$ cat src/rtl/pipeline_hazard_ctrl_pkg.sv
// rtl/pipeline_hazard_ctrl_pkg.sv - opcodes, jump/branch flags and sequencer states
package pipe_ctrl_pkg;

  localparam logic [5:0] OP_R_TYPE = 6'b000000;
  localparam logic [5:0] OP_J      = 6'b000010;
  localparam logic [5:0] OP_JAL    = 6'b000011;
  localparam logic [5:0] OP_BEQ    = 6'b000100;
  localparam logic [5:0] OP_BNE    = 6'b000101;
  localparam logic [5:0] OP_STOP   = 6'b111111;

  localparam logic [5:0] FN_JR     = 6'b001000;

  typedef enum logic [1:0] {
    JB_NONE   = 2'b00,
    JB_BRANCH = 2'b01,
    JB_JUMP   = 2'b10
  } jb_flag_e;

  typedef enum logic [1:0] {
    ST_RUN   = 2'b00,
    ST_DRAIN = 2'b01,
    ST_HALT  = 2'b10
  } state_e;

  // Instructions whose operands are compared in ID, so they need EX/MEM results early.
  function automatic logic resolves_in_id(input logic [5:0] op, input logic [5:0] funct);
    return (op == OP_BEQ) || (op == OP_BNE) || ((op == OP_R_TYPE) && (funct == FN_JR));
  endfunction

endpackage

$ cat src/rtl/pipeline_hazard_ctrl_if.sv
// rtl/pipeline_hazard_ctrl_if.sv - decode-side bundle between ID logic and the sequencer
interface pipeline_hazard_ctrl_if #(
  parameter int CNT_W = 16
);

  logic [5:0]       id_op;
  logic [5:0]       id_funct;
  logic [4:0]       id_rs;
  logic [4:0]       id_rt;
  logic             id_invalid_rt;
  logic [1:0]       id_jb_flag;
  logic             ex_mem_to_reg;
  logic             ex_reg_write;
  logic [4:0]       ex_wreg;
  logic             mem_mem_to_reg;
  logic [4:0]       mem_wreg;
  logic             pc_write;
  logic             ifid_write;
  logic             ifid_flush;
  logic             ctl_mux;
  logic             halted;
  logic [CNT_W-1:0] stall_count;

  modport master (
    output id_op, id_funct, id_rs, id_rt, id_invalid_rt, id_jb_flag,
    output ex_mem_to_reg, ex_reg_write, ex_wreg, mem_mem_to_reg, mem_wreg,
    input  pc_write, ifid_write, ifid_flush, ctl_mux, halted, stall_count
  );

  modport slave (
    input  id_op, id_funct, id_rs, id_rt, id_invalid_rt, id_jb_flag,
    input  ex_mem_to_reg, ex_reg_write, ex_wreg, mem_mem_to_reg, mem_wreg,
    output pc_write, ifid_write, ifid_flush, ctl_mux, halted, stall_count
  );

endinterface

$ cat src/rtl/pipeline_hazard_ctrl_hazard_detect.sv
// rtl/pipeline_hazard_ctrl_hazard_detect.sv - combinational load-use and branch-operand hazard detection
module hazard_detect
  import pipe_ctrl_pkg::*;
(
  input  logic [5:0] i_id_op,
  input  logic [5:0] i_id_funct,
  input  logic [4:0] i_id_rs,
  input  logic [4:0] i_id_rt,
  input  logic       i_id_invalid_rt,
  input  logic       i_ex_mem_to_reg,
  input  logic       i_ex_reg_write,
  input  logic [4:0] i_ex_wreg,
  input  logic       i_mem_mem_to_reg,
  input  logic [4:0] i_mem_wreg,
  output logic       o_lu_haz,
  output logic       o_br_haz
);

  // $0 is never a real dependency; rt only counts when the decoder says it is read.
  function automatic logic src_hit(input logic [4:0] r, input logic [4:0] rs,
                                   input logic [4:0] rt, input logic invalid_rt);
    return (r != 5'd0) && ((r == rs) || (!invalid_rt && (r == rt)));
  endfunction

  logic w_ex_hit;
  logic w_mem_hit;

  assign w_ex_hit  = src_hit(i_ex_wreg,  i_id_rs, i_id_rt, i_id_invalid_rt);
  assign w_mem_hit = src_hit(i_mem_wreg, i_id_rs, i_id_rt, i_id_invalid_rt);

  assign o_lu_haz = i_ex_mem_to_reg && w_ex_hit;
  assign o_br_haz = resolves_in_id(i_id_op, i_id_funct) &&
                    ((i_ex_reg_write && w_ex_hit) || (i_mem_mem_to_reg && w_mem_hit));

endmodule

$ cat src/rtl/pipeline_hazard_ctrl.sv
// rtl/pipeline_hazard_ctrl.sv - front-end sequencer: stall, flush and drain-to-halt on STOP
module pipeline_hazard_ctrl
  import pipe_ctrl_pkg::*;
#(
  parameter int CNT_W        = 16,
  parameter int DRAIN_CYCLES = 3
) (
  input  logic                  clk,
  input  logic                  reset,
  pipeline_hazard_ctrl_if.slave bus
);

  localparam int                 DRAIN_W    = (DRAIN_CYCLES > 1) ? $clog2(DRAIN_CYCLES) : 1;
  localparam logic [DRAIN_W-1:0] DRAIN_LOAD = DRAIN_W'(DRAIN_CYCLES - 1);
  localparam logic [CNT_W-1:0]   CNT_MAX    = '1;

  state_e             r_state;
  state_e             w_next_state;
  logic [DRAIN_W-1:0] r_drain_cnt;
  logic [DRAIN_W-1:0] w_next_drain;
  logic [CNT_W-1:0]   r_stall_cnt;
  logic               w_lu_haz;
  logic               w_br_haz;
  logic               w_is_stop;
  logic               w_stall;
  logic               w_count_stall;
  logic               w_pc_write;
  logic               w_ifid_write;
  logic               w_ifid_flush;
  logic               w_ctl_mux;

  hazard_detect u_hazard_detect (
    .i_id_op          (bus.id_op),
    .i_id_funct       (bus.id_funct),
    .i_id_rs          (bus.id_rs),
    .i_id_rt          (bus.id_rt),
    .i_id_invalid_rt  (bus.id_invalid_rt),
    .i_ex_mem_to_reg  (bus.ex_mem_to_reg),
    .i_ex_reg_write   (bus.ex_reg_write),
    .i_ex_wreg        (bus.ex_wreg),
    .i_mem_mem_to_reg (bus.mem_mem_to_reg),
    .i_mem_wreg       (bus.mem_wreg),
    .o_lu_haz         (w_lu_haz),
    .o_br_haz         (w_br_haz)
  );

  assign w_is_stop = (bus.id_op == OP_STOP);
  assign w_stall   = (w_lu_haz || w_br_haz) && !w_is_stop;

  always_comb begin
    w_next_state  = r_state;
    w_next_drain  = r_drain_cnt;
    w_count_stall = 1'b0;
    w_pc_write    = 1'b0;
    w_ifid_write  = 1'b0;
    w_ifid_flush  = 1'b0;
    w_ctl_mux     = 1'b1;
    case (r_state)
      ST_RUN: begin
        if (w_is_stop) begin
          w_next_state = (DRAIN_CYCLES > 1) ? ST_DRAIN : ST_HALT;
          w_next_drain = DRAIN_LOAD;
        end else if (w_stall) begin
          w_count_stall = 1'b1;
        end else begin
          w_pc_write   = 1'b1;
          w_ifid_write = 1'b1;
          w_ctl_mux    = 1'b0;
          w_ifid_flush = (bus.id_jb_flag != JB_NONE);
        end
      end
      // Leave on the edge that would take the count to zero so halted lands DRAIN_CYCLES edges after STOP.
      ST_DRAIN: begin
        if (r_drain_cnt <= DRAIN_W'(1)) begin
          w_next_state = ST_HALT;
        end else begin
          w_next_drain = r_drain_cnt - DRAIN_W'(1);
        end
      end
      default: begin
      end
    endcase
    if (!reset) begin
      w_pc_write   = 1'b0;
      w_ifid_write = 1'b0;
      w_ifid_flush = 1'b0;
      w_ctl_mux    = 1'b1;
    end
  end

  always_ff @(posedge clk or negedge reset) begin
    if (!reset) begin
      r_state     <= ST_RUN;
      r_drain_cnt <= '0;
      r_stall_cnt <= '0;
    end else begin
      r_state     <= w_next_state;
      r_drain_cnt <= w_next_drain;
      if (w_count_stall && (r_stall_cnt != CNT_MAX)) begin
        r_stall_cnt <= r_stall_cnt + CNT_W'(1);
      end
    end
  end

  assign bus.pc_write    = w_pc_write;
  assign bus.ifid_write  = w_ifid_write;
  assign bus.ifid_flush  = w_ifid_flush;
  assign bus.ctl_mux     = w_ctl_mux;
  assign bus.halted      = (r_state == ST_HALT);
  assign bus.stall_count = r_stall_cnt;

endmodule

$ cat src/flat_wrapper.sv
// flat-port wrapper written by rule: the top's interface ports become plain ports
module pipeline_hazard_ctrl_flat import pipe_ctrl_pkg::*;
#(
  parameter int CNT_W        = 16,
  parameter int DRAIN_CYCLES = 3
)
  (clk, reset, bus_id_op, bus_id_funct, bus_id_rs, bus_id_rt, bus_id_invalid_rt, bus_id_jb_flag, bus_ex_mem_to_reg, bus_ex_reg_write, bus_ex_wreg, bus_mem_mem_to_reg, bus_mem_wreg, bus_pc_write, bus_ifid_write, bus_ifid_flush, bus_ctl_mux, bus_halted, bus_stall_count);
  pipeline_hazard_ctrl_if #(.CNT_W(CNT_W)) bus_i ();
  input  logic clk;
  input  logic reset;
  input wire logic [$bits(bus_i.id_op)-1:0] bus_id_op;
  input wire logic [$bits(bus_i.id_funct)-1:0] bus_id_funct;
  input wire logic [$bits(bus_i.id_rs)-1:0] bus_id_rs;
  input wire logic [$bits(bus_i.id_rt)-1:0] bus_id_rt;
  input wire logic [$bits(bus_i.id_invalid_rt)-1:0] bus_id_invalid_rt;
  input wire logic [$bits(bus_i.id_jb_flag)-1:0] bus_id_jb_flag;
  input wire logic [$bits(bus_i.ex_mem_to_reg)-1:0] bus_ex_mem_to_reg;
  input wire logic [$bits(bus_i.ex_reg_write)-1:0] bus_ex_reg_write;
  input wire logic [$bits(bus_i.ex_wreg)-1:0] bus_ex_wreg;
  input wire logic [$bits(bus_i.mem_mem_to_reg)-1:0] bus_mem_mem_to_reg;
  input wire logic [$bits(bus_i.mem_wreg)-1:0] bus_mem_wreg;
  output wire logic [$bits(bus_i.pc_write)-1:0] bus_pc_write;
  output wire logic [$bits(bus_i.ifid_write)-1:0] bus_ifid_write;
  output wire logic [$bits(bus_i.ifid_flush)-1:0] bus_ifid_flush;
  output wire logic [$bits(bus_i.ctl_mux)-1:0] bus_ctl_mux;
  output wire logic [$bits(bus_i.halted)-1:0] bus_halted;
  output wire logic [$bits(bus_i.stall_count)-1:0] bus_stall_count;
  assign bus_i.id_op = bus_id_op;
  assign bus_i.id_funct = bus_id_funct;
  assign bus_i.id_rs = bus_id_rs;
  assign bus_i.id_rt = bus_id_rt;
  assign bus_i.id_invalid_rt = bus_id_invalid_rt;
  assign bus_i.id_jb_flag = bus_id_jb_flag;
  assign bus_i.ex_mem_to_reg = bus_ex_mem_to_reg;
  assign bus_i.ex_reg_write = bus_ex_reg_write;
  assign bus_i.ex_wreg = bus_ex_wreg;
  assign bus_i.mem_mem_to_reg = bus_mem_mem_to_reg;
  assign bus_i.mem_wreg = bus_mem_wreg;
  assign bus_pc_write = bus_i.pc_write;
  assign bus_ifid_write = bus_i.ifid_write;
  assign bus_ifid_flush = bus_i.ifid_flush;
  assign bus_ctl_mux = bus_i.ctl_mux;
  assign bus_halted = bus_i.halted;
  assign bus_stall_count = bus_i.stall_count;
  pipeline_hazard_ctrl #(.CNT_W(CNT_W), .DRAIN_CYCLES(DRAIN_CYCLES)) u_core (.clk(clk), .reset(reset), .bus(bus_i));
endmodule
$ cat config.mk
export PLATFORM = ihp-sg13g2
export DESIGN_NAME = pipeline_hazard_ctrl_flat
export DESIGN_NICKNAME = d
export VERILOG_FILES = /design/src/rtl/pipeline_hazard_ctrl_pkg.sv /design/src/rtl/pipeline_hazard_ctrl_if.sv /design/src/rtl/pipeline_hazard_ctrl_hazard_detect.sv /design/src/rtl/pipeline_hazard_ctrl.sv /design/src/flat_wrapper.sv
export SDC_FILE = /design/constraint.sdc
export NUM_CORES = 1
export LEC_CHECK = 0
export ABC_AREA = 1
export BUFFER_PORTS_ARGS = -buffer_cell sg13g2_buf_2
export CAP_MARGIN = 30
export CORE_MARGIN = 25
export CORE_UTILIZATION = 56
export CTS_BUF_LIST = sg13g2_buf_8
export DETAILED_ROUTE_END_ITERATION = 12
export MAX_ROUTING_LAYER = Metal4
export PLACE_DENSITY = 0.89
export SLEW_MARGIN = 10
export SYNTH_ARGS = -nofsm -noshare
export SYNTH_HDL_FRONTEND = slang
export SYNTH_SLANG_ARGS = --single-unit
export TNS_END_PERCENT = 1
$ cat constraint.sdc
create_clock -name clk -period 3.5 [get_ports clk]
set_input_delay 0.7 -clock clk [delete_from_list [all_inputs] [get_ports clk]]
set_output_delay 0.7 -clock clk [all_outputs]
set_load 0.05 [all_outputs]
$ cat ihp-sg13g2_excerpts/config.mk
# Excerpt of ihp-sg13g2/config.mk
# The design's config.mk overrides what is set with ?=.
export DONT_USE_CELLS += \
sg13g2_lgcp_1 \
sg13g2_sighold \
sg13g2_slgcp_1 \
sg13g2_dfrbp_2
export CORE_MARGIN ?= 17.5
export PLACE_DENSITY ?= 0.65
export MIN_ROUTING_LAYER    ?= Metal2
export MAX_ROUTING_LAYER    ?= Metal5
$ cat ihp-sg13g2_excerpts/tech.lef
# Excerpt of ihp-sg13g2/lef/sg13g2_tech.lef
LAYER Metal1
  TYPE ROUTING ;
  DIRECTION HORIZONTAL ;
  PITCH 0.42 ;
  WIDTH 0.16 ;
END Metal1
LAYER Metal2
  TYPE ROUTING ;
  DIRECTION VERTICAL ;
  PITCH 0.48 ;
  WIDTH 0.20 ;
END Metal2
LAYER Metal3
  TYPE ROUTING ;
  DIRECTION HORIZONTAL ;
  PITCH 0.42 ;
  WIDTH 0.20 ;
END Metal3
LAYER Metal4
  TYPE ROUTING ;
  DIRECTION VERTICAL ;
  PITCH 0.48 ;
  WIDTH 0.20 ;
END Metal4
LAYER Metal5
  TYPE ROUTING ;
  DIRECTION HORIZONTAL ;
  PITCH 0.42 ;
  WIDTH 0.20 ;
END Metal5
# Excerpt of ihp-sg13g2/lef/sg13g2_stdcell.lef
SITE CoreSite
  CLASS CORE ;
  SIZE 0.48 BY 3.78 ;
END CoreSite
$ cat ihp-sg13g2_excerpts/setRC.tcl
# Excerpt of ihp-sg13g2/setRC.tcl
# kohm/um and pF/um, for estimates until the routed wires are extracted.
set_layer_rc -layer Metal2 -resistance 2.53519E-03 -capacitance 1.69121E-04
set_layer_rc -layer Metal3 -resistance 1.54329E-03 -capacitance 1.82832E-04
set_layer_rc -layer Metal4 -resistance 6.31424E-04 -capacitance 1.66454E-04
set_layer_rc -layer Metal5 -resistance 6.84051E-04 -capacitance 8.57431E-05
set_wire_rc -signal -resistance 2.07259E-03 -capacitance 1.73072E-04
set_wire_rc -clock -resistance 2.48603E-03 -capacitance 1.44812E-04
$ cat ihp-sg13g2_excerpts/cells.lib
/* Excerpt of the cell library that the flow read, with its values unchanged. It holds, for a
   selection of cell families, the type with the most total area after synthesis (run 1). It also
   covers part of the worst setup path after synthesis (run 1). Some of that path's arcs have their
   delay table, with only the index points near the path's slews and loads. The other tables are
   samples, cut to their first index points. Everything else is left out. */
/* ihp-sg13g2/lib/sg13g2_stdcell_typ_1p20V_25C.lib */
library (sg13g2_stdcell_typ_1p20V_25C) {
  delay_model : table_lookup;
  capacitive_load_unit (1,pf);
  leakage_power_unit : "1pW";
  time_unit : "1ns";
  voltage_unit : "1V";
  nom_temperature : 25;
  nom_voltage : 1.2;
  operating_conditions (sg13g2_stdcell_typ_1p20V_25C) {
    process : 1;
    temperature : 25;
    voltage : 1.2;
  }
  power_lut_template (POWER_7x7ds1) {
    variable_1 : input_transition_time;
    variable_2 : total_output_net_capacitance;
  }
  lu_table_template (TIMING_DELAY_7x7ds1) {
    variable_1 : input_net_transition;
    variable_2 : total_output_net_capacitance;
  }
  power_lut_template (passive_POWER_7x1ds1) {
    variable_1 : input_transition_time;
  }
  cell (sg13g2_dfrbpq_1) {
    area : 48.9888;
    cell_leakage_power : 510.516;
    pin (Q) {
      direction : "output";
      function : "IQ";
    }
    pin (CLK) {
      direction : "input";
      capacitance : 0.00276968;
      internal_power () {
        rise_power (passive_POWER_7x1ds1) {
          index_1 ("0.0186, 0.0966");
          values ( \
            "0.0110468, 0.0106605" \
          );
        }
      }
    }
    pin (D) {
      direction : "input";
      capacitance : 0.00141962;
    }
    pin (RESET_B) {
      direction : "input";
      capacitance : 0.00508666;
    }
    ff (IQ,IQN) {
      clear : "RESET_B'";
      clocked_on : "CLK";
      next_state : "D";
    }
  }
  cell (sg13g2_inv_1) {
    area : 5.4432;
    pin (Y) {
      direction : "output";
      function : "!(A)";
      timing () {
        related_pin : "A";
        timing_sense : negative_unate;
        timing_type : combinational;
        cell_rise (TIMING_DELAY_7x7ds1) {
          index_1 ("0.0186, 0.0966");
          index_2 ("0.001, 0.0234");
          values ( \
            "0.0205647, 0.0848969", \
            "0.0398334, 0.127379" \
          );
        }
      }
    }
    pin (A) {
      direction : "input";
      capacitance : 0.00286745;
    }
  }
  cell (sg13g2_nand2_1) {
    area : 7.2576;
    cell_leakage_power : 81.2456;
    pin (Y) {
      direction : "output";
      function : "!(A*B)";
      timing () {
        related_pin : "A";
        timing_sense : negative_unate;
        timing_type : combinational;
        cell_fall (TIMING_DELAY_7x7ds1) {
          index_1 ("0.0186, 0.0966, 0.174");
          index_2 ("0.001, 0.0234");
          values ( \
            "0.0301493, 0.124142", \
            "0.0529312, 0.165599", \
            "0.0657727, 0.201198" \
          );
        }
      }
      internal_power () {
        related_pin : "B";
        rise_power (POWER_7x7ds1) {
          index_1 ("0.0186, 0.0966");
          index_2 ("0.001, 0.0234");
          values ( \
            "0.00191815, 0.00206323", \
            "0.00176814, 0.00192937" \
          );
        }
      }
    }
    pin (A) {
      direction : "input";
      capacitance : 0.00288593;
    }
    pin (B) {
      direction : "input";
      capacitance : 0.00297812;
    }
  }
  cell (sg13g2_nand3_1) {
    area : 9.072;
    pin (Y) {
      direction : "output";
      function : "!(A*B*C)";
      timing () {
        related_pin : "C";
        timing_sense : negative_unate;
        timing_type : combinational;
        cell_rise (TIMING_DELAY_7x7ds1) {
          index_1 ("0.0186, 0.0966");
          index_2 ("0.001, 0.0234, 0.039");
          values ( \
            "0.0313866, 0.0958941, 0.139441", \
            "0.0617536, 0.139592, 0.184045" \
          );
        }
      }
    }
    pin (A) {
      direction : "input";
      capacitance : 0.00287977;
    }
    pin (B) {
      direction : "input";
      capacitance : 0.00300949;
    }
    pin (C) {
      direction : "input";
      capacitance : 0.00297917;
    }
  }
  cell (sg13g2_nor2_1) {
    area : 7.2576;
    cell_leakage_power : 82.9235;
    pin (Y) {
      direction : "output";
      function : "!(A+B)";
      timing () {
        related_pin : "A";
        timing_sense : negative_unate;
        timing_type : combinational;
        cell_fall (TIMING_DELAY_7x7ds1) {
          index_1 ("0.0186, 0.0966, 0.174");
          index_2 ("0.001, 0.0234, 0.039");
          values ( \
            "0.025147, 0.0766595, 0.111257", \
            "0.0514367, 0.123247, 0.160424", \
            "0.0665129, 0.158645, 0.202051" \
          );
        }
      }
    }
    pin (A) {
      direction : "input";
      capacitance : 0.00304068;
    }
    pin (B) {
      direction : "input";
      capacitance : 0.00291906;
    }
  }
  cell (sg13g2_xor2_1) {
    area : 14.5152;
    cell_leakage_power : 184.817;
    pin (X) {
      direction : "output";
      function : "(A^B)";
    }
    pin (A) {
      direction : "input";
      capacitance : 0.00574527;
    }
    pin (B) {
      direction : "input";
      capacitance : 0.00513561;
    }
  }
}
-- Use of the excerpt's cells after synthesis (run 1)
- instances and area (cell type ; count ; area (um^2)):
    dfrbpq_1 ; 20 ; 979.8
    nand2_1 ; 50 ; 362.9
    nand3_1 ; 22 ; 199.6
    xor2_1 ; 12 ; 174.2
    nor2_1 ; 22 ; 159.7
    inv_1 ; 24 ; 130.6
    types not in the excerpt (15) ; 53 ; 582.4
    total ; 203 ; 2589.1

-- Slew, load and delay along the worst setup path after synthesis (run 1)
OpenSTA, ideal clock, no wires.
- path type: input -> output
- arrival at the input port: 0.7000 ns
- arc by arc (cell type ; pins ; edges ; input slew (ns) ; load capacitance (pF) ; cell delay (ns) ; output arrival (ns)):
    inv_1 ; A->Y ; fall->rise ; 0.0000 ; 0.0065 ; 0.0303 ; 0.7303
    nand2_1 ; A->Y ; rise->fall ; 0.0306 ; 0.0029 ; 0.0417 ; 0.7720
    nand3_1 ; C->Y ; fall->rise ; 0.0313 ; 0.0030 ; 0.0423 ; 0.8143
    nor2_1 ; A->Y ; rise->fall ; 0.0345 ; 0.0028 ; 0.0351 ; 0.8494
    nand2_1 ; A->Y ; fall->rise ; 0.0231 ; 0.0031 ; 0.0300 ; 0.8794
    nand2_1 ; B->Y ; rise->fall ; 0.0300 ; 0.0057 ; 0.0585 ; 0.9379
    nand3_1 ; A->Y ; fall->rise ; 0.0472 ; 0.0029 ; 0.0404 ; 0.9783
    nand2_1 ; A->Y ; rise->fall ; 0.0438 ; 0.0028 ; 0.0458 ; 1.0241
    nand2_1 ; A->Y ; fall->rise ; 0.0337 ; 0.0029 ; 0.0327 ; 1.0567
    nand2_1 ; A->Y ; rise->fall ; 0.0269 ; 0.0057 ; 0.0528 ; 1.1096
    nor3_1 ; C->Y ; fall->rise ; 0.0468 ; 0.0552 ; 0.5452 ; 1.6548
    inv_1 ; A->Y ; rise->fall ; 0.7067 ; 0.0528 ; 0.4271 ; 2.0819
    nor2_1 ; B->Y ; fall->rise ; 0.3129 ; 0.0500 ; 0.4538 ; 2.5357
- arrival time: 2.5357 ns
- required time: 2.8000 ns
- path slack: 0.2643 ns

==> run metrics, run 1 <==
status finished, final reports clean; fin area 0.003257 mm^2; area leader, netlist dfrbpq_1; Slowest-stage cell, CP nor3_1; Fmax 413.2 MHz; maximum VDD drop ~1400 uV; CP Capture Point bus_ifid_flush; area share of the largest cell type after synthesis 37.84%; post-route setup slack 1.080 ns; Tot GR Track Use 8.590%; share of cells above drive strength 1 approximately 26%; min cycle time layout 2.420 ns; final hold vios 0; Crit path top cell by count nand2_1; Layout Area Growth over Synthesis 25.79%; TritonCTS buffer count 5; buffer depth of the longest clock path 2; area post-placement between 0.003 and 0.004 mm^2; Mapped Nets between 200 and 250; clock slew at reported path FFs around 0.02 ns; Buffers on Ports 60; final period utilization 69.14%; post-synth cell types 21; chip width 118.0 um; clk root buf buf_8; slew at the pin closest to its max-slew limit a little under 0.3 ns; routed length per instance 22.26 um; total core area 0.004318 mm^2; r2r setup slk 1.36 ns; global route overflow 0; sequential area share after synthesis 37.84%; worst r2r src u_core.bus.stall_count[0]$_DFFE_PN0P_; unrepaired setup endpoints after global routing false; CTS H-tree depth 2; Initial Utilization 59.96%; CTS tree done; Routed Antenna Nets 0; routability cong. between 0.6 and 0.7; Crit. End Element primary output; Mapped Cells 203; Min-Delay Path Class register to register; Pre-antenna DRT Iters 4; Worst Path Arrival 1.72 ns; number of global-route vias before repair ~1500; Slew HR ~90%; n_diodes 0; vias per cell 5.407; register bit count reported by yosys 20; n_taps 0; pre-CTS WS roughly 1.1 ns; Worst EP required about 2.8 ns; pin count of the biggest net entering global routing 9; via count between 1000 and 1500; initial DRC count 100; CP max stage delay 0.16 ns; worst-skew pair later-pin latency between 0.1 and 0.15 ns; Setup crit start kind input port; crit path cell chain buf_2 -> xnor2_1 -> nand2_1 -> nor2_1 -> nand2_1 -> nand2_1 -> nand3_1 -> nand2_1 -> nand2_1 -> nand2_1 -> nor3_1 -> inv_1 -> nor2_1 -> buf_2; row cnt 17; synthesized area approximately 0.0026 mm^2; clock skew 0.003480 ns; final core occ roughly three quarters; maxcap violations 0; post_cts resized 0; routed wire length 6010 um; crit-path max FO 3; initial antenna violation count 0; Power per Cell Area 157.9 mW/mm^2; max-fanout violation count 0; postcts setup bufs 0; Tot Pwr 514.2 uW; Detail Placement HPWL 5175 um; die height 118.0 um; reg2reg path depth 12; die area 0.01392 mm^2; Pleak roughly 0.086 uW; top cells by area, synth dfrbpq_1, nand2_1, nand3_1, xor2_1, nor2_1; critical path class input port to primary output; setup violators final 0; # nets final 312; Max Slew Vio Count 0; IO Count 61; Crit. Startpoint bus_ex_wreg[3]; yosys warns 1; Final TNS setup 0 ns; cts hold-fix bufs 0; Residual DRC 0; syn avg cell area about 13 um^2; Reg-to-Reg End u_core.bus.stall_count[3]$_DFFE_PN0P_; global-route wire length before repair 9446 um; TritonCTS Sinks 20
## critical path: cells and delay by family
kind	cells	cell delay, ns
simple gates	10	0.62
xor+xnor	1	0.10
buf+inv	3	0.31
## report_power, final
group          switching [uW]  internal, uW
clock                    55.2           105
combinational            22.4          22.8
sequential              0.839           308
## sequential cells by signal (all words and copies together), names as in the netlist
register                flops
u_core.r_state              2
u_core.r_drain_cnt          2
u_core.bus.stall_count     16
## final cells by class
type / instances / area, um^2
Fill cell: 208 / 1061
Clock buffer: 5 / 117.9
Sequential cell: 20 / 979.8
Multi-Input combinational cell: 155 / 1441
Timing Repair Buffer: 66 / 587.9
Inverter: 24 / 130.6
## metrics by stage
step | hold WS, ns | cells
3_3_place_gp | 0.2868 | 265
5_1_grt | 0.3243 | 270
2_1_floorplan | 0.2858 | 203
4_1_cts | 0.3024 | 270
6_report | 0.2991 | 270
3_5_place_dp | 0.2940 | 265
## worst min path at each step
stage / to / startpoint / cells past startpoint
3_3_place_gp: u_core.bus.stall_count[2]$_DFFE_PN0P_ / u_core.bus.stall_count[2]$_DFFE_PN0P_ / 2
2_1_floorplan: u_core.r_drain_cnt[0]$_DFFE_PN0P_ / u_core.r_drain_cnt[0]$_DFFE_PN0P_ / 2
4_1_cts: u_core.bus.stall_count[2]$_DFFE_PN0P_ / u_core.bus.stall_count[2]$_DFFE_PN0P_ / 2
5_1_grt: u_core.bus.stall_count[13]$_DFFE_PN0P_ / u_core.bus.stall_count[13]$_DFFE_PN0P_ / 2
3_5_place_dp: u_core.bus.stall_count[8]$_DFFE_PN0P_ / u_core.bus.stall_count[8]$_DFFE_PN0P_ / 2
6_report: u_core.bus.stall_count[8]$_DFFE_PN0P_ / u_core.bus.stall_count[8]$_DFFE_PN0P_ / 2
## per-layer routing
metal   wire length (um)  global-route usage [%]  up-vias
Metal1                 -                       -      795
Metal2              3639                   17.59      630
Metal3              2201                   8.276       35
Metal4               170                       0        0
Metal5                 0                       -        -
## placed cells by master (no fill, tap or decap), drive strengths merged
master  count
a21oi       3
and2        1
buf        71
dfrbpq     20
inv        24
nand2      52
nand2b      6
nand3      22
nand4       5
nor2       22
nor2b       2
nor3        9
nor4        3
o21ai       6
or2         1
xnor2      11
xor2       12
## synthesized netlist by cell type, drive strengths merged
master / count
a21oi: 3
and2: 1
buf: 4
dfrbpq: 20
inv: 24
nand2: 52
nand2b: 6
nand3: 22
nand4: 5
nor2: 22
nor2b: 2
nor3: 9
nor4: 3
o21ai: 6
or2: 1
xnor2: 11
xor2: 12
## cell families (layout without fill, tap and decap cells)
logic type | after synthesis | count (layout) | synth area share [%]
AND/OR/NAND/NOR | 123 | 123 | 39.59
buffers and inverters | 28 | 95 | 6.517
XOR/XNOR | 23 | 23 | 12.89
flip-flops | 20 | 20 | 37.84
AO/OA/AOI/OAI | 9 | 9 | 3.153
No activity file was read; power rests on OpenSTA's default activity.
==> run 2: changes to the inputs <==
Settings changed: CORE_UTILIZATION 56 to 52, PLACE_DENSITY 0.89 to 0.83.
Clock period 3.5 ns to 2.5 ns, I/O delays scaled along.
==> run 2 against run 1 <==
Flip-flop and latch count stayed put. Clock-buffer cell count stayed put. Clock power is 39% higher. Setup slack worse by 0.54 ns. Critical path depth stayed put. Clock skew is 0.0012 ns lower. Critical path type unchanged. Largest cell class unchanged. Final cell count is 0.37% higher. Design area is 0.45% higher.
==> run metrics, run 2 (synthesized netlist as in run 1, its figures left out) <==
Crit path top cell by count nand2_1 (unchanged); buffer depth of the longest clock path 2 (unchanged); Fmax 510.6 MHz; number of global-route vias before repair 1465 (was 1520); global route overflow 0 (unchanged); WL Metal3 2159 um (was 2201 um); fillcell total 254 (was 208); setup violators final 0 (unchanged); clk root buf buf_8 (unchanged); vias per cell 5.196 (was 5.407); routed wire length 5638 um (was 6010 um); Initial Utilization 54.30% (was 59.96%); Tot GR Track Use 7.593% (was 8.590%); TritonCTS buffer count 5 (unchanged); via count 1408 (was 1460); Worst EP required 2.00 ns (was 2.80 ns); pin count of the biggest net entering global routing 9 (unchanged); n_diodes 0 (unchanged); worst path bufs/invs 4 (was 3); initial DRC count 37 (was 100); max reg flops 16 (unchanged); Power per Cell Area 219.3 mW/mm^2 (was 157.9 mW/mm^2); Pre-antenna DRT Iters 4 (unchanged); clock slew at reported path FFs 0.03 ns (was 0.02 ns); Tot Pwr 717.3 uW (was 514.2 uW); Buffers on Ports 60 (unchanged); routed length per instance 20.80 um (was 22.26 um); Crit path max-delay family simple AND/OR/NAND/NOR gates (unchanged); IO Count 61 (unchanged); Residual DRC 0 (unchanged); WL Metal4 25 um (was 170 um); TritonCTS Sinks 20 (unchanged); Routed Antenna Nets 0 (unchanged); Layout Area Growth over Synthesis 26.35% (was 25.79%); post-route setup slack 0.5414 ns (was 1.080 ns); worst-skew pair later-pin latency 0.14 ns (about the same); slew at the pin closest to its max-slew limit 0.2376 ns (was 0.2944 ns); Crit. End Element primary output (unchanged); Metal2 wire length 3453 um (was 3639 um); Detail Placement HPWL 4843 um (was 5175 um); CTS tree done (unchanged); die height 120.6 um (was 118.0 um); maxcap violations 0 (unchanged); critical path class input port to primary output (unchanged); routability cong. 0.6199 (unchanged); Setup crit start kind input port (unchanged); commonest non-fill, non-tap cell in the layout buf_2 (unchanged); postcts setup bufs 0 (unchanged); CP max stage delay 0.15 ns (was 0.16 ns); cts hold-fix bufs 0 (unchanged); n_taps 0 (unchanged); Slowest-stage cell, CP buf_2 (was nor3_1); share of cells above drive strength 1 26.20% (was 25.93%); final period utilization between 70% and 80%; die area 0.01453 mm^2 (was 0.01392 mm^2); CTS H-tree depth 2 (unchanged); global-route wire length before repair 8762 um (was 9446 um); clock skew 0.002296 ns (was 0.003480 ns); Final TNS setup 0 ns (unchanged); post_cts resized 0 (unchanged); Worst Path Arrival 1.46 ns (was 1.72 ns); unrepaired setup endpoints after global routing false (unchanged); pre-CTS WS 0.5389 ns (was 1.089 ns); crit path cell chain buf_2 -> inv_1 -> o21ai_1 -> a21oi_1 -> nand2_1 -> nand2_1 -> nand3_1 -> nand2_1 -> nand2_1 -> nand2_1 -> nor3_2 -> inv_1 -> nor2_1 -> buf_2 (was buf_2 -> xnor2_1 -> nand2_1 -> nor2_1 -> nand2_1 -> nand2_1 -> nand3_1 -> nand2_1 -> nand2_1 -> nand2_1 -> nor3_1 -> inv_1 -> nor2_1 -> buf_2); Min-Delay Path Class register to register (unchanged); max-fanout violation count 0 (unchanged); min cycle time layout 1.959 ns; # nets final 313 (was 312); initial antenna violation count 0 (unchanged); row cnt 18 (was 17); most frequent cells in the layout buf_2, nand2_1, inv_1 (unchanged); crit-path max FO 3 (unchanged); status finished, final reports clean (unchanged); maximum VDD drop 2784 uV (was 1400 uV); final core occ 68.61% (was 75.42%); chip width 120.6 um (was 118.0 um); Slew HR 90.52% (was 88.26%); Max Slew Vio Count 0 (unchanged); final hold vios 0 (unchanged); Pleak 0.1092 uW (was 0.08567 uW); total core area 0.004768 mm^2 (was 0.004318 mm^2)
-- run 2: worst paths after layout --
path,start,end,slack (ns),depth (start not counted)
max in group asynchronous,reset,u_core.r_drain_cnt[0]$_DFFE_PN0P_,1.61,2
worst min register to register,u_core.bus.stall_count[2]$_DFFE_PN0P_,u_core.bus.stall_count[2]$_DFFE_PN0P_,0.30,2
worst max register to register,u_core.bus.stall_count[0]$_DFFE_PN0P_,u_core.bus.stall_count[5]$_DFFE_PN0P_,0.58,12
worst max-delay path,bus_ex_wreg[2],bus_ifid_flush,0.54,14
min in group asynchronous,reset,u_core.bus.stall_count[2]$_DFFE_PN0P_,0.60,1
worst min-delay path,u_core.bus.stall_count[2]$_DFFE_PN0P_,u_core.bus.stall_count[2]$_DFFE_PN0P_,0.30,2
-- run 2: cell type report --
type,count,area (um^2),share of cell area (%)
Clock buffer,5,117.9,3.605
Multi-Input combinational cell,155,1448,44.26
Sequential cell,20,979.8,29.95
Timing Repair Buffer,67,595.1,18.19
Inverter,24,130.6,3.993
-- run 2: power by group --
part	internal (uW)	switching [uW]
clock	147	75.9
combinational	31.9	30.2
sequential	431	1.17
total	610	107
-- run 2: tightest hold or removal path, stage by stage (launching register included) --
cell and delay [ns]:
dfrbpq_1 0.18, nand2_1 0.04, nand2_1 0.04
-- run 2: per-stage QoR --
stage                     hold slack, ns  area (um^2)  instances
after floorplan                   0.2858         2596        203
final                             0.2955         3271        271
after detailed placement          0.2915         3153        266
after global routing              0.3137         3271        271
after CTS                         0.2989         3271        271
after global placement            0.2868         3153        266
-- run 2: metal layers --
metal	vias up	share of wire, %	global-route usage (%)
Metal1	800	-	-
Metal2	594	61	14.96
Metal3	14	38	7.768
Metal4	0	0.44	0
Metal5	-	0	-
==> run 3: changes to the inputs <==
Clock period 2.5 ns to 2 ns, I/O delays scaled along.
==> run 3 against run 2 <==
Critical path depth decreased by 1. Critical endpoint is now u_core.bus.stall_count[11]$_DFFE_PN0P_. Highest routed layer unchanged. Flip-flop and latch count unchanged. Core utilization increased by 0.88 points.
==> run metrics, run 3 (synthesized netlist as in run 1, its figures left out) <==
status finished, final reports clean (unchanged); CTS H-tree depth 2 (unchanged); Int Power 762.5 uW (was 610.0 uW); worst r2r src u_core.bus.stall_count[0]$_DFFE_PN0P_ (unchanged); commonest non-fill, non-tap cell in the layout buf_2 (unchanged); Crit. End Element register (was primary output); Setup crit start kind register (was input port); routed wire length 6179 um (was 5638 um); Pre-antenna DRT Iters 4 (unchanged); Residual DRC 0 (unchanged); TritonCTS Sinks 20 (unchanged); post-route setup slack 0.1679 ns (was 0.5414 ns); maxcap violations 0 (unchanged); worst-skew pair later-pin latency 0.14 ns (about the same); n_taps 0 (unchanged); CTS tree done (unchanged); routed length per instance 22.47 um (was 20.80 um); Psw 142.3 uW (was 107.3 uW); Worst Path Arrival 1.86 ns (was 1.46 ns); max-fanout violation count 0 (unchanged); n_diodes 0 (unchanged); Worst EP required 2.02 ns (was 2.00 ns); setup violators final 0 (unchanged); total core area 0.004768 mm^2 (unchanged); pre-CTS WS 0.1711 ns (was 0.5389 ns); die height 120.6 um (unchanged); pin count of the biggest net entering global routing 9 (unchanged); max reg flops 16 (unchanged); r2r setup slk 0.17 ns (was 0.58 ns); row cnt 18 (unchanged); clock skew 0.002725 ns (was 0.002296 ns); Min-Delay Path Class register to register (unchanged); Tot GR Track Use 8.499% (was 7.593%); most frequent cells in the layout buf_2, nand2_1, inv_1 (unchanged); crit-path max FO 7 (was 3); final period utilization about nine tenths; die area 0.01453 mm^2 (unchanged); buffer depth of the longest clock path 2 (unchanged); area post-placement 0.003186 mm^2 (was 0.003153 mm^2); Buffers on Ports 60 (unchanged); final hold vios 0 (unchanged); Slew HR 91.87% (was 90.52%); fin area 0.003313 mm^2 (was 0.003271 mm^2); maximum VDD drop 4479 uV (was 2784 uV); clock slew at reported path FFs 0.03 ns (about the same); global-route wire length before repair 9453 um (was 8762 um); Max Slew Vio Count 0 (unchanged); slew at the pin closest to its max-slew limit 0.2038 ns (was 0.2376 ns); via count 1488 (was 1408); CP Capture Point u_core.bus.stall_count[11]$_DFFE_PN0P_ (was bus_ifid_flush); post_cts resized 0 (unchanged); min cycle time layout 1.832 ns; vias per cell 5.411 (was 5.196); Layout Area Growth over Synthesis 27.96% (was 26.35%); unrepaired setup endpoints after global routing false (unchanged); clk root buf buf_8 (unchanged); initial DRC count 102 (was 37); Flop pwr share 59.7% (was 60.3%); reg2reg path depth 13 (was 12); Initial Utilization 54.30% (unchanged); TritonCTS buffer count 5 (unchanged); Power per Cell Area 273.1 mW/mm^2 (was 219.3 mW/mm^2); Fmax 545.8 MHz; Final TNS setup 0 ns (unchanged); Pleak 0.1040 uW (was 0.1092 uW); chip width 120.6 um (unchanged); Crit. Startpoint u_core.bus.stall_count[0]$_DFFE_PN0P_ (was bus_ex_wreg[2]); postcts setup bufs 0 (unchanged); Net Sw Frac 15.72% (was 14.95%); share of cells above drive strength 1 27.27% (was 26.20%); routability cong. 0.6051 (was 0.6199); Reg-to-Reg End u_core.bus.stall_count[11]$_DFFE_PN0P_ (was u_core.bus.stall_count[5]$_DFFE_PN0P_); IO Count 61 (unchanged); Routed Antenna Nets 0 (unchanged); cts hold-fix bufs 0 (unchanged); Detail Placement HPWL 5165 um (was 4843 um); # nets final 317 (was 313); initial antenna violation count 0 (unchanged); critical path class register to register (was input port to primary output); number of global-route vias before repair 1443 (was 1465); combinational share of power 8.7% (about the same); global route overflow 0 (unchanged); Clk network pwr share 31.6% (was 31.1%)
run 3: cell type report:
class | count | area [um^2]
sequential | 20 | 979.8
inverter | 24 | 136.1
fill | 264 | 1455
timing repair buffer | 71 | 627.8
multi-input combinational | 155 | 1452
clock buffer | 5 | 117.9
run 3: worst max-delay path: stages, from the launching register on:
cell,delay [ns]
dfrbpq_1,0.24
nand2_2,0.09
nor3_2,0.13
nand4_1,0.12
buf_2,0.12
nor3_2,0.11
nand4_1,0.22
nor3_2,0.15
nand3_1,0.14
buf_2,0.15
buf_1,0.13
nand2_1,0.05
nand2_1,0.05
nand2_1,0.03
run 3: how the worst min path moves through the flow:
stage	from	to	slack, ns	cells past startpoint
2_1_floorplan	u_core.r_drain_cnt[0]$_DFFE_PN0P_	u_core.r_drain_cnt[0]$_DFFE_PN0P_	0.29	2
6_report	u_core.bus.stall_count[12]$_DFFE_PN0P_	u_core.bus.stall_count[12]$_DFFE_PN0P_	0.30	2
5_1_grt	u_core.bus.stall_count[12]$_DFFE_PN0P_	u_core.bus.stall_count[12]$_DFFE_PN0P_	0.31	2
3_5_place_dp	u_core.bus.stall_count[8]$_DFFE_PN0P_	u_core.bus.stall_count[8]$_DFFE_PN0P_	0.29	2
4_1_cts	u_core.bus.stall_count[8]$_DFFE_PN0P_	u_core.bus.stall_count[8]$_DFFE_PN0P_	0.30	2
3_3_place_gp	u_core.bus.stall_count[12]$_DFFE_PN0P_	u_core.bus.stall_count[12]$_DFFE_PN0P_	0.29	2
run 3: power by group through the flow:
stage | clock network [uW] | logic [uW] | registers [uW]
floorplan | 0 | 32.2 | 546
global placement | 0 | 77.3 | 545
detailed placement | 0 | 78.6 | 545
CTS | 291 | 78.8 | 540
global route | 304 | 86.8 | 540
finish | 286 | 79.0 | 540
run 3: metrics by stage:
| step | power (uW) | cells | utilization [%] | hold slack (ns) |
|---|---|---|---|---|
| after floorplan | 577.8 | 203 | - | 0.2858 |
| after global placement | 621.8 | 269 | 66.82 | 0.2852 |
| after detailed placement | 623.3 | 269 | 66.82 | 0.2917 |
| after CTS | 910.1 | 274 | 69.29 | 0.3001 |
| after global routing | 931.1 | 275 | 69.48 | 0.3140 |
| final | 904.9 | 275 | 69.48 | 0.2964 |
run 3: layer usage:
metal,vias up,GRT usage [%],part of all wire [%],wire [um]
Metal2,634,17.73,61,3760
Metal4,0,0,3.8,236
Metal5,-,-,0,0
Metal1,809,-,-,-
Metal3,45,7.944,35,2181
